## config.mk

```make
export PLATFORM = asap7
export DESIGN_NAME = l2_writeback_buffer_flat
export DESIGN_NICKNAME = d
export VERILOG_FILES = /design/src/rtl/l2_writeback_buffer_pkg.sv /design/src/rtl/l2_writeback_buffer_if.sv /design/src/rtl/l2_writeback_buffer_fifo.sv /design/src/rtl/l2_writeback_buffer.sv /design/src/flat_wrapper.sv
export SDC_FILE = /design/constraint.sdc
export NUM_CORES = 1
export LEC_CHECK = 0
export ABC_CLOCK_PERIOD_IN_PS = 800
export BUFFER_PORTS_ARGS = -buffer_cell BUFx2_ASAP7_75t_R
export CAP_MARGIN = 20
export CORE_MARGIN = 1
export CORE_UTILIZATION = 35
export CORNER = BC
export CTS_BUF_LIST = BUFx8_ASAP7_75t_R
export CTS_CLUSTER_DIAMETER = 20
export DETAILED_ROUTE_END_ITERATION = 10
export PLACE_DENSITY_LB_ADDON = 0.08
export SLEW_MARGIN = 20
export SYNTH_ARGS = -nofsm -noshare
export SYNTH_HDL_FRONTEND = slang
export SYNTH_SLANG_ARGS = --single-unit
```

## constraint.sdc

```tcl
# times in ps, capacitances in fF
create_clock -name clk -period 800 [get_ports clk]
set_input_delay 40 -clock clk [delete_from_list [all_inputs] [get_ports clk]]
set_output_delay 40 -clock clk [all_outputs]
set_load 1 [all_outputs]
```

## src/rtl/l2_writeback_buffer_pkg.sv

```systemverilog
// l2_writeback_buffer_pkg: shared line/address types for the L2 writeback buffer.
package l2_writeback_buffer_pkg;
    localparam int LINESIZE = 128;
    localparam int OFFSET_BITS = $clog2(LINESIZE / 8);
    localparam int TAG_BITS = 16 - OFFSET_BITS;
    typedef logic [15:0] lc3b_word;
    typedef logic [LINESIZE-1:0] l2_line_t;
    typedef logic [TAG_BITS-1:0] line_tag_t;
    function automatic line_tag_t line_of(lc3b_word a);
        return a[15:OFFSET_BITS];
    endfunction
endpackage

```

## src/rtl/l2_writeback_buffer_if.sv

```systemverilog
// l2_writeback_buffer_if: L2-side and pmem-side buses of the writeback buffer.
interface l2_writeback_buffer_if;
    import l2_writeback_buffer_pkg::*;
    logic l2_read, l2_write, l2_resp;
    lc3b_word l2_address;
    l2_line_t l2_wdata, l2_rdata;
    logic pmem_read, pmem_write, pmem_resp;
    lc3b_word pmem_address;
    l2_line_t pmem_wdata, pmem_rdata;
    modport slave(
        input l2_read, l2_write, l2_address, l2_wdata, pmem_rdata, pmem_resp,
        output l2_rdata, l2_resp, pmem_read, pmem_write, pmem_address, pmem_wdata
    );
    modport master(
        output l2_read, l2_write, l2_address, l2_wdata, pmem_rdata, pmem_resp,
        input l2_rdata, l2_resp, pmem_read, pmem_write, pmem_address, pmem_wdata
    );
endinterface

```

## src/rtl/l2_writeback_buffer_fifo.sv

```systemverilog
// wb_fifo_cam: depth-entry line FIFO with parallel address match and in-place overwrite.
module wb_fifo_cam
    import l2_writeback_buffer_pkg::*;
#(
    parameter int depth = 2,
    localparam int IW = $clog2(depth)
) (
    input  logic          clk,
    input  logic          rst_n,
    input  line_tag_t     lookup_tag,
    input  logic          push,
    input  line_tag_t     push_tag,
    input  l2_line_t      push_data,
    input  logic          pop,
    input  logic          wr_en,
    input  logic [IW-1:0] wr_idx,
    input  l2_line_t      wr_data,
    output logic          match,
    output logic [IW-1:0] match_idx,
    output logic [IW-1:0] head_idx,
    output logic [IW:0]   count,
    output l2_line_t      match_data,
    output l2_line_t      head_data,
    output line_tag_t     head_tag
);
    logic [depth-1:0] valid;
    line_tag_t tags [depth];
    l2_line_t data [depth];
    logic [IW-1:0] tail;
    always_comb begin
        match = 1'b0;
        match_idx = '0;
        for (int i = 0; i < depth; i++)
            if (valid[i] && tags[i] == lookup_tag) begin
                match = 1'b1;
                match_idx = IW'(i);
            end
    end
    assign match_data = data[match_idx];
    assign head_data = data[head_idx];
    assign head_tag = tags[head_idx];
    // payload storage needs no reset; valid bits gate every use
    always_ff @(posedge clk) begin
        if (push) begin
            tags[tail] <= push_tag;
            data[tail] <= push_data;
        end
        if (wr_en) data[wr_idx] <= wr_data;
    end
    always_ff @(posedge clk or negedge rst_n) begin
        if (!rst_n) begin
            valid <= '0;
            head_idx <= '0;
            tail <= '0;
            count <= '0;
        end else begin
            if (push) begin
                valid[tail] <= 1'b1;
                tail <= tail + 1'b1;
            end
            if (pop) begin
                valid[head_idx] <= 1'b0;
                head_idx <= head_idx + 1'b1;
            end
            count <= count + (IW+1)'(push) - (IW+1)'(pop);
        end
    end
endmodule

```

## src/rtl/l2_writeback_buffer.sv

```systemverilog
// l2_writeback_buffer: buffers L2 evictions, forwards/serves L2 reads, drains lines to pmem when idle.
module l2_writeback_buffer
    import l2_writeback_buffer_pkg::*;
#(
    parameter int depth = 2
) (
    input logic clk,
    input logic rst_n,
    l2_writeback_buffer_if.slave bus
);
    localparam int IW = $clog2(depth);
    localparam logic [IW:0] FULL = (IW+1)'(depth);
    localparam logic [1:0] IDLE = 2'd0, PREAD = 2'd1, DRAIN = 2'd2, RESP = 2'd3;
    logic [1:0] state;
    logic match, idle, rd_hit, rd_miss, coalesce, push, drain, pop;
    logic [IW-1:0] match_idx, head_idx;
    logic [IW:0] count;
    l2_line_t match_data, head_data;
    line_tag_t head_tag, req_tag;
    // the cycle l2_resp is high the requester still holds its request, so IDLE ignores it
    always_comb begin
        req_tag = line_of(bus.l2_address);
        idle = state == IDLE && !bus.l2_resp;
        rd_hit = idle && bus.l2_read && match;
        rd_miss = idle && bus.l2_read && !match;
        coalesce = idle && bus.l2_write && match && (match_idx != head_idx || count > (IW+1)'(1));
        push = idle && bus.l2_write && !match && count < FULL;
        drain = idle && !bus.l2_read && !coalesce && !push && count != '0;
        pop = state == DRAIN && bus.pmem_resp;
    end
    wb_fifo_cam #(.depth(depth)) u_fifo (
        .clk(clk), .rst_n(rst_n), .lookup_tag(req_tag),
        .push(push), .push_tag(req_tag), .push_data(bus.l2_wdata), .pop(pop),
        .wr_en(coalesce), .wr_idx(match_idx), .wr_data(bus.l2_wdata),
        .match(match), .match_idx(match_idx), .head_idx(head_idx), .count(count),
        .match_data(match_data), .head_data(head_data), .head_tag(head_tag)
    );
    always_ff @(posedge clk or negedge rst_n) begin
        if (!rst_n) begin
            state <= IDLE;
            bus.l2_resp <= 1'b0;
            bus.l2_rdata <= '0;
            bus.pmem_read <= 1'b0;
            bus.pmem_write <= 1'b0;
            bus.pmem_address <= '0;
            bus.pmem_wdata <= '0;
        end else begin
            bus.l2_resp <= state == RESP;
            case (state)
                IDLE: begin
                    if (rd_hit) begin
                        bus.l2_rdata <= match_data;
                        state <= RESP;
                    end else if (rd_miss) begin
                        bus.pmem_read <= 1'b1;
                        bus.pmem_address <= {req_tag, {OFFSET_BITS{1'b0}}};
                        state <= PREAD;
                    end else if (coalesce || push) begin
                        state <= RESP;
                    end else if (drain) begin
                        bus.pmem_write <= 1'b1;
                        bus.pmem_address <= {head_tag, {OFFSET_BITS{1'b0}}};
                        bus.pmem_wdata <= head_data;
                        state <= DRAIN;
                    end
                end
                PREAD: if (bus.pmem_resp) begin
                    bus.pmem_read <= 1'b0;
                    bus.l2_rdata <= bus.pmem_rdata;
                    state <= RESP;
                end
                DRAIN: if (bus.pmem_resp) begin
                    bus.pmem_write <= 1'b0;
                    state <= IDLE;
                end
                default: state <= IDLE;
            endcase
        end
    end
endmodule

```

## src/flat_wrapper.sv

```systemverilog
// flat-port wrapper written by rule: the top's interface ports become plain ports
module l2_writeback_buffer_flat import l2_writeback_buffer_pkg::*;
#(
    parameter int depth = 2
)
  (clk, rst_n, bus_l2_read, bus_l2_write, bus_l2_address, bus_l2_wdata, bus_pmem_rdata, bus_pmem_resp, bus_l2_rdata, bus_l2_resp, bus_pmem_read, bus_pmem_write, bus_pmem_address, bus_pmem_wdata);
  l2_writeback_buffer_if bus_i ();
  input logic clk;
  input logic rst_n;
  input wire logic [$bits(bus_i.l2_read)-1:0] bus_l2_read;
  input wire logic [$bits(bus_i.l2_write)-1:0] bus_l2_write;
  input wire logic [$bits(bus_i.l2_address)-1:0] bus_l2_address;
  input wire logic [$bits(bus_i.l2_wdata)-1:0] bus_l2_wdata;
  input wire logic [$bits(bus_i.pmem_rdata)-1:0] bus_pmem_rdata;
  input wire logic [$bits(bus_i.pmem_resp)-1:0] bus_pmem_resp;
  output wire logic [$bits(bus_i.l2_rdata)-1:0] bus_l2_rdata;
  output wire logic [$bits(bus_i.l2_resp)-1:0] bus_l2_resp;
  output wire logic [$bits(bus_i.pmem_read)-1:0] bus_pmem_read;
  output wire logic [$bits(bus_i.pmem_write)-1:0] bus_pmem_write;
  output wire logic [$bits(bus_i.pmem_address)-1:0] bus_pmem_address;
  output wire logic [$bits(bus_i.pmem_wdata)-1:0] bus_pmem_wdata;
  assign bus_i.l2_read = bus_l2_read;
  assign bus_i.l2_write = bus_l2_write;
  assign bus_i.l2_address = bus_l2_address;
  assign bus_i.l2_wdata = bus_l2_wdata;
  assign bus_i.pmem_rdata = bus_pmem_rdata;
  assign bus_i.pmem_resp = bus_pmem_resp;
  assign bus_l2_rdata = bus_i.l2_rdata;
  assign bus_l2_resp = bus_i.l2_resp;
  assign bus_pmem_read = bus_i.pmem_read;
  assign bus_pmem_write = bus_i.pmem_write;
  assign bus_pmem_address = bus_i.pmem_address;
  assign bus_pmem_wdata = bus_i.pmem_wdata;
  l2_writeback_buffer #(.depth(depth)) u_core (.clk(clk), .rst_n(rst_n), .bus(bus_i));
endmodule
```

==> results of run 1 <==
[report_power, final]
part           internal [µW]  switching, µW
logic                   1460           1400
registers               1940            437
clock network            458            401
[flip-flops by register name, indices dropped and copies added, names as in the netlist]
signal and cells:
u_core.bus.l2_rdata 128, u_core.bus.l2_resp 1, u_core.bus.pmem_address 12, u_core.bus.pmem_read 1, u_core.bus.pmem_wdata 128, u_core.bus.pmem_write 1, u_core.state 2, u_core.u_fifo.count 2
u_core.u_fifo.data 256, u_core.u_fifo.head_idx 1, u_core.u_fifo.tags 24, u_core.u_fifo.tail 1, u_core.u_fifo.valid 2
[logic make-up after synthesis]
logic type                count (synthesis)
xor gates and xnor gates                 22
other                                     2
and+or+nand+nor                         881
buffers and inverters                   677
DFF                                     559
AOI/OAI and AO/OA                       986
[metrics by stage]
stage	hold slack [ps]	utilization	cells	power, µW
2_1_floorplan	23.1	-	3408	4560
3_3_place_gp	39.1	0.391	4039	5190
3_5_place_dp	39.2	0.391	4039	5200
4_1_cts	0.0273	0.433	4603	6110
5_1_grt	1.58	0.434	4608	6320
6_report	8.22	0.434	4608	6090
[worst register-to-register path, stage by stage, from the launching register on]
cell	delay (ps)
DFFASRHQNx1_ASAP7_75t_R	113
INVx3_ASAP7_75t_R	108
AO21x1_ASAP7_75t_R	30
AOI221x1_ASAP7_75t_R	23
BUFx3_ASAP7_75t_R	50
BUFx6f_ASAP7_75t_R	40
OR3x1_ASAP7_75t_R	101
OAI21x1_ASAP7_75t_R	7
[cell usage in the layout (no fill, tap or decap), types with 48 or more instances in the layout]
| cell type | netlist | routed |
|---|---|---|
| BUFx2_ASAP7_75t_R | 250 | 980 |
| BUFx8_ASAP7_75t_R | 0 | 79 |
| DFFHQNx1_ASAP7_75t_R | 280 | 280 |
| INVx1_ASAP7_75t_R | 411 | 452 |
| OAI21x1_ASAP7_75t_R | 140 | 140 |
| OA211x2_ASAP7_75t_R | 131 | 131 |
| NAND2x1_ASAP7_75t_R | 260 | 259 |
| OR3x1_ASAP7_75t_R | 138 | 138 |
| AOI21x1_ASAP7_75t_R | 130 | 130 |
| OA21x2_ASAP7_75t_R | 144 | 144 |
| AND2x2_ASAP7_75t_R | 141 | 139 |
| DFFASRHQNx1_ASAP7_75t_R | 279 | 279 |
| AND3x1_ASAP7_75t_R | 262 | 262 |
| TIEHIx1_ASAP7_75t_R | 1 | 279 |
| AO21x1_ASAP7_75t_R | 417 | 416 |
| NOR2x1_ASAP7_75t_R | 49 | 48 |
[cells in the mapped netlist, types with 9 or more instances]
master                     n
AND2x2_ASAP7_75t_R       141
AND3x1_ASAP7_75t_R       262
AO21x1_ASAP7_75t_R       417
AO221x1_ASAP7_75t_R       15
AOI21x1_ASAP7_75t_R      130
BUFx2_ASAP7_75t_R        250
BUFx6f_ASAP7_75t_R         9
DFFASRHQNx1_ASAP7_75t_R  279
DFFHQNx1_ASAP7_75t_R     280
INVx1_ASAP7_75t_R        411
NAND2x1_ASAP7_75t_R      260
NOR2x1_ASAP7_75t_R        49
OA211x2_ASAP7_75t_R      131
OA21x2_ASAP7_75t_R       144
OAI21x1_ASAP7_75t_R      140
OR2x2_ASAP7_75t_R         15
OR3x1_ASAP7_75t_R        138
XNOR2x2_ASAP7_75t_R       22
[routing by layer]
layer  routed length, µm  global-route usage  share of wire  up-vias
M7                     0                   0              0        -
M6                     0                   0              0        0
M5                   486              0.0302          0.040        2
M4                   963              0.0275          0.079      424
M3                  5770               0.219           0.47     1744
M2                  4950               0.258           0.41    18400
M1                     -                   -              -    12300
[worst min-delay path by stage]
| stage | from | end | slack, ps | depth (start not counted) |
|---|---|---|---|---|
| after floorplan | rst_n | u_core.bus.l2_rdata[0] | 23 | 0 |
| after global placement | u_core.bus.l2_rdata[87] | u_core.bus.l2_rdata[87] | 39 | 1 |
| after detailed placement | u_core.bus.l2_rdata[24] | u_core.bus.l2_rdata[24] | 39 | 1 |
| after CTS | bus_l2_wdata[66] | u_core.u_fifo.data[1][66] | 0.03 | 4 |
| after global routing | bus_l2_wdata[63] | u_core.u_fifo.data[1][63] | 2 | 4 |
| final | bus_l2_wdata[15] | u_core.u_fifo.data[0][15] | 8 | 4 |
[area by class of cell]
| cell class | instances | area [µm²] | share of cell area |
|---|---|---|---|
| Sequential cell | 559 | 187 | 0.372 |
| Clock buffer | 79 | 13.8 | 0.0275 |
| Tie cell | 283 | 12.4 | 0.0246 |
| Multi-Input combinational cell | 1889 | 183 | 0.364 |
| Clock inverter | 47 | 2.16 | 0.00429 |
| Timing Repair Buffer | 1024 | 77.2 | 0.153 |
| Inverter | 411 | 18.0 | 0.0358 |
| Tap cell | 316 | 9.21 | 0.0183 |
==> out/qor.txt, run 1 <==
LOGIC SYNTHESIS
-----------------------------------------------------------------------------------------------------
Post-synthesis compound-gate area fraction                                                      0.249
Simple-gate area share of the yosys netlist                                                     0.190
Cell types with the largest area share after synthesis                                   DFFASRHQNx1_ASAP7_75t_R 26%, DFFHQNx1_ASAP7_75t_R 20%, AO21x1_ASAP7_75t_R 8.9%, AND3x1_ASAP7_75t_R 5.6%, NAND2x1_ASAP7_75t_R 5.6%
Main combinational cell family by area after synthesis                                   compound AO/OA/AOI/OAI gates
Post-synth top flop                                                                      DFFHQNx1_ASAP7_75t_R
Post-synthesis instance area                                                                  408 µm²
Number of flip-flops and latches in the synthesized netlist                                       559
Share of synthesized area occupied by flip-flops and latches                                    0.459
Synthesized netlist cell count                                                                   3127
Area share of the largest cell type after synthesis                                             0.259
Post-synthesis share of cell area spent on full adders, half adders and majority gates              0
Post-synthesis cell type count                                                                     31
Async set-or-reset flop fraction in the synthesized netlist                                     0.499
Synth Warn #                                                                                        1
Dominant cell type by area after synthesis                                               DFFASRHQNx1_ASAP7_75t_R
XOR/XNOR Fraction of Synth Area                                                               0.00864
Mean area per synthesized cell                                                              0.131 µm²

ROUTING
-----------------------------------------------------------------------------------------------------
Detailed-route via count                                                                        32800
Violation count after the first detailed-route iteration                                          595
Number of remaining DRC errors                                                                      0
Final antenna-violating net count                                                                   0
Per-cell via count in the routed design                                                          7.13
Length of the first detailed-routing pass in iterations                                             4
Wirelength per Cell                                                                           2.64 µm
DRT Wirelength                                                                               12200 µm

STA
-----------------------------------------------------------------------------------------------------
Final period demand of the worst path                                                          488 ps
Max Fclk                                                                                     2.05 GHz
Worst relative slew slack                                                                       0.229
Clk_skew                                                                                      5.08 ps
RSZ-0062 raised after global routing                                                            false
Final period util                                                                               0.610
Worst slew pin tran                                                                            247 ps
Least setup slack across all paths after layout                                                312 ps
Setup TNS                                                                                        0 ps
Final hold violation count                                                                          0
Count of pins over their slew limit                                                                 0
Final number of setup-violating endpoints                                                           0

CTS
-----------------------------------------------------------------------------------------------------
CTS clock-pin slew for the worst setup and hold paths                                           12 ps
Clock latency of the later-clocked register in the worst-skew pair                              71 ps
CTS tree                                                                                        built
Clock Root Buffer                                                                        BUFx8_ASAP7_75t_R
Clock buffer count from CTS                                                                        70
Buffer count from post-CTS setup fixing                                                             0
Number of clock sinks seen by CTS                                                                 559
Buffer depth of the longest clock path                                                              3
Maximum level of the CTS H-tree                                                                     3
CTS hold repair buffers                                                                           438
Count of instances resized after the clock tree is built                                            0

PWR
-----------------------------------------------------------------------------------------------------
Leak                                                                                         0.277 µW
Peak supply drop                                                                            0.00302 V
Pwr/cell area                                                                            12100 mW/mm²

CELLS AND AREA
-----------------------------------------------------------------------------------------------------
Final instance area                                                                           503 µm²
Proportion of layout cells with a drive suffix above 1                                          0.366
ANT cells                                                                                           0
Number of nets in the layout                                                                     4515
Syn-to-layout area delta                                                                        23.3%
Fill cell total of the finished layout                                                           6534

PLACE
-----------------------------------------------------------------------------------------------------
Placer congestion estimate                                                                      0.565
Detailed placement HPWL                                                                       7540 µm
Post-Place Cell Area                                                                          454 µm²
Setup Slack @ Placement                                                                        314 ps
Quantity of I/O buffers inserted on ports                                                         543

CRITICAL PATH
-----------------------------------------------------------------------------------------------------
Worst path slowest cell                                                                  DFFASRHQNx1_ASAP7_75t_R
Start of the worst register-to-register path                                             u_core.u_fifo.head_idx
Element type at the critical path end                                                            flop
Worst r2r path cells                                                                                7
CP cell instances                                                                        INVx3 > AO21x1 > AOI221x1 > BUFx3 > BUFx6f > OR3x1 > OAI21x1
Critical path buffer and inverter count                                                             3
Delay of the slowest cell on the worst path                                                    113 ps
R2r endpoint                                                                             u_core.bus.pmem_wdata[22]
R2R setup slack                                                                                312 ps
Critical path fanouts, max                                                                         95
Start point of the critical path                                                         u_core.u_fifo.head_idx
Cell depth of the worst setup path                                                                  7
Gate family responsible for the most delay along the worst path                          buffers and inverters
Signal arrival time at the worst endpoint                                                      541 ps
Data required time at the worst endpoint                                                       853 ps
CP Capture Point                                                                         u_core.bus.pmem_wdata[22]
Worst Path Class, Setup                                                                       reg2reg
Startpoint kind of the worst setup timing path                                                   flop

FLOORPLANNING
-----------------------------------------------------------------------------------------------------
Count of standard-cell rows                                                                       126
Area of the die                                                                           0.00131 mm²
Effective utilization at floorplan                                                              0.352
# IOs                                                                                             552
Core box area                                                                             0.00116 mm²
Die boundary height                                                                           36.2 µm
Die X-Extent                                                                                  36.2 µm

GLOBAL ROUTING
-----------------------------------------------------------------------------------------------------
Congestion Overflow GR                                                                              0
Vias in the first global route                                                                  30300
Global-route usage over all layers                                                              0.109
Global-route wire length before repair                                                       17800 µm
Pin count of the biggest net entering global routing                                              106

JOB
-----------------------------------------------------------------------------------------------------
Count of max-cap constraint violations                                                              0

HOLD PATH
-----------------------------------------------------------------------------------------------------
Hold/Removal Path Class                                                                        in2reg

OUTCOME
-----------------------------------------------------------------------------------------------------
Status                                                                                   complete, no violations

(Power assumes the default switching activity.)
==> run 2: changes to the inputs <==
Settings changed: ABC_CLOCK_PERIOD_IN_PS 800 to 440.
Clock period 800 ps to 440 ps, I/O delays scaled along.
==> out/qor.txt, run 2 (synthesized netlist as in run 1, its figures left out) <==
GLOBAL ROUTING
----------------------------------------------------------------------------------
Congestion Overflow GR                                                           0   unchanged
Global-route wire length before repair                                    18700 µm   +4.8%
Vias in the first global route                                               32600   +7.6%
Pin count of the biggest net entering global routing                           141   +33%
Global-route usage over all layers                                           0.114   +0.00493

CRITICAL PATH
----------------------------------------------------------------------------------
Startpoint kind of the worst setup timing path                                flop
Data required time at the worst endpoint                                    494 ps   -359 ps
Element type at the critical path end                                         flop
Signal arrival time at the worst endpoint                                   425 ps   -116 ps
Worst Path Class, Setup                                                    reg2reg
Critical path fanouts, max                                                      50   -47%

PWR
----------------------------------------------------------------------------------
Leak                                                                      0.310 µW   +12%
Pwr/cell area                                                         21300 mW/mm²   +76%
Peak supply drop                                                         0.00604 V   +100%

CELLS AND AREA
----------------------------------------------------------------------------------
Most frequent cells in the layout                                     1496 x BUFx2_ASAP7_75t_R, 442 x INVx1_ASAP7_75t_R, 416 x AO21x1_ASAP7_75t_R, 280 x DFFHQNx1_ASAP7_75t_R
Top reg by flops                                                      u_core.u_fifo.data
Syn-to-layout area delta                                                     33.4%
Number of nets in the layout                                                  5058   +12%
Most common cell after layout, fill and taps aside                    BUFx2_ASAP7_75t_R
Non-Filler Instances                                                          5154   +12%
Flip-flop count of the largest register, all copies and words added            256   unchanged
Fill cell total of the finished layout                                        6644   +1.7%
Proportion of layout cells with a drive suffix above 1                       0.439   +0.0737
ANT cells                                                                        0   unchanged
Largest regs                                                          u_core.u_fifo.data: 256 flops, u_core.bus.l2_rdata: 128 flops, u_core.bus.pmem_wdata: 128 flops

PLACE
----------------------------------------------------------------------------------
Placer congestion estimate                                                   0.551   -2.5%
Detailed placement HPWL                                                    7760 µm   +2.9%
Setup Slack @ Placement                                                    85.9 ps   -228 ps
Placed cells                                                                  4071   +0.79%
Quantity of I/O buffers inserted on ports                                      543   unchanged

CTS
----------------------------------------------------------------------------------
Clock buffer count from CTS                                                     69   -1.4%
CTS hold repair buffers                                                        843   +92%
Buffer count from post-CTS setup fixing                                          0   unchanged
CTS clock-pin slew for the worst setup and hold paths                        12 ps   about the same
Number of clock sinks seen by CTS                                              559   unchanged
Clock Root Buffer                                                     BUFx8_ASAP7_75t_R
CTS tree                                                                     built
Buffer depth of the longest clock path                                           3   unchanged
Clock latency of the later-clocked register in the worst-skew pair           71 ps   about the same
Maximum level of the CTS H-tree                                                  3   unchanged

STA
----------------------------------------------------------------------------------
Final hold violation count                                                       0   unchanged
Least setup slack across all paths after layout                            69.0 ps   -243 ps
Final period util                                                            0.843   +0.233
Count of pins over their slew limit                                              0   unchanged
Clk_skew                                                                   5.71 ps   +0.626 ps
Setup TNS                                                                     0 ps   unchanged
Final number of setup-violating endpoints                                        0   unchanged
Worst relative slew slack                                                    0.254   +0.0250
Max Fclk                                                                  2.70 GHz   +32%
RSZ-0062 raised after global routing                                         false
Worst slew pin tran                                                         239 ps   -7.99 ps
Final period demand of the worst path                                       371 ps   -117 ps
Final worst hold slack                                                     6.13 ps   -2.09 ps

ROUTING
----------------------------------------------------------------------------------
DRT Wirelength                                                            12700 µm   +4.7%
Length of the first detailed-routing pass in iterations                          5   +1
Per-cell via count in the routed design                                       6.88   -3.4%
Violation count after the first detailed-route iteration                       581   -2.4%
Detailed-route via count                                                     35500   +8.1%
Number of remaining DRC errors                                                   0   unchanged
Amount of wire on M3 after detailed routing                                6170 µm   +6.9%
Wirelength per Cell                                                        2.47 µm   -6.4%
Final antenna-violating net count                                                0   unchanged
Wire length on M2                                                          5150 µm   +4.1%
M4 WL                                                                      1000 µm   +3.8%

FLOORPLANNING
----------------------------------------------------------------------------------
Count of standard-cell rows                                                    126   unchanged
# IOs                                                                          552   unchanged
Die X-Extent                                                               36.2 µm   unchanged
Die boundary height                                                        36.2 µm   unchanged
Core box area                                                          0.00116 mm²   unchanged
Effective utilization at floorplan                                           0.352   unchanged
Area of the die                                                        0.00131 mm²   unchanged

JOB
----------------------------------------------------------------------------------
Count of max-cap constraint violations                                           0   unchanged

HOLD PATH
----------------------------------------------------------------------------------
Hold/Removal Path Class                                                     in2reg

OUTCOME
----------------------------------------------------------------------------------
Status                                                                complete, no violations

run 2: metal layers:
| layer | GRT usage | share of wire |
|---|---|---|
| M2 | 0.271 | 0.40 |
| M3 | 0.233 | 0.48 |
| M4 | 0.0286 | 0.078 |
| M5 | 0.0238 | 0.033 |
| M6 | 0 | 0.00024 |
| M7 | 0 | 0 |
run 2: cell type report:
cell class | count | area, µm² | area share
clock inverter | 42 | 2.06 | 0.00378
tie | 283 | 12.4 | 0.0227
sequential | 559 | 187 | 0.344
tap | 316 | 9.21 | 0.0169
timing repair buffer | 1568 | 117 | 0.215
multi-input combinational | 1889 | 183 | 0.336
clock buffer | 86 | 15.0 | 0.0276
inverter | 411 | 18.0 | 0.0331
run 2: power by group:
group	internal (µW)	total, µW	switching [µW]	leakage (µW)
Clock	903	1640	740	0.0140
Combinational	2940	5620	2680	0.221
Sequential	3520	4300	786	0.0749
Total	7360	11600	4210	0.310
run 2: path summary, 6_finish.rpt:
check,start,end,slack (ps),cells after the start
worst max-delay path,u_core.u_fifo.tags[1][6],u_core.bus.pmem_wdata[124],69,8
worst min-delay path,bus_pmem_rdata[92],u_core.bus.l2_rdata[92],6,6
worst max register to register,u_core.u_fifo.tags[1][6],u_core.bus.pmem_wdata[124],69,8
worst min register to register,u_core.bus.l2_rdata[48],u_core.bus.l2_rdata[48],39,1
max in group asynchronous,rst_n,u_core.bus.l2_rdata[104],375,5
min in group asynchronous,rst_n,u_core.bus.l2_rdata[28],11,5
run 2: stage by stage:
stage / instance area, µm² / total power (µW) / util
floorplan: 420 / 8300 / -
global placement: 458 / 9470 / 0.395
detailed placement: 458 / 9480 / 0.395
CTS: 536 / 11600 / 0.463
global route: 544 / 12000 / 0.470
finish: 544 / 11600 / 0.470
run 2: worst max-delay path: stages, from the launching register on:
cell	delay, ps
DFFHQNx1_ASAP7_75t_R	50
AND2x2_ASAP7_75t_R	23
OR4x1_ASAP7_75t_R	26
OR5x1_ASAP7_75t_R	36
OA21x2_ASAP7_75t_R	29
AO22x2_ASAP7_75t_R	42
BUFx3_ASAP7_75t_R	35
OR3x1_ASAP7_75t_R	47
OAI21x1_ASAP7_75t_R	7
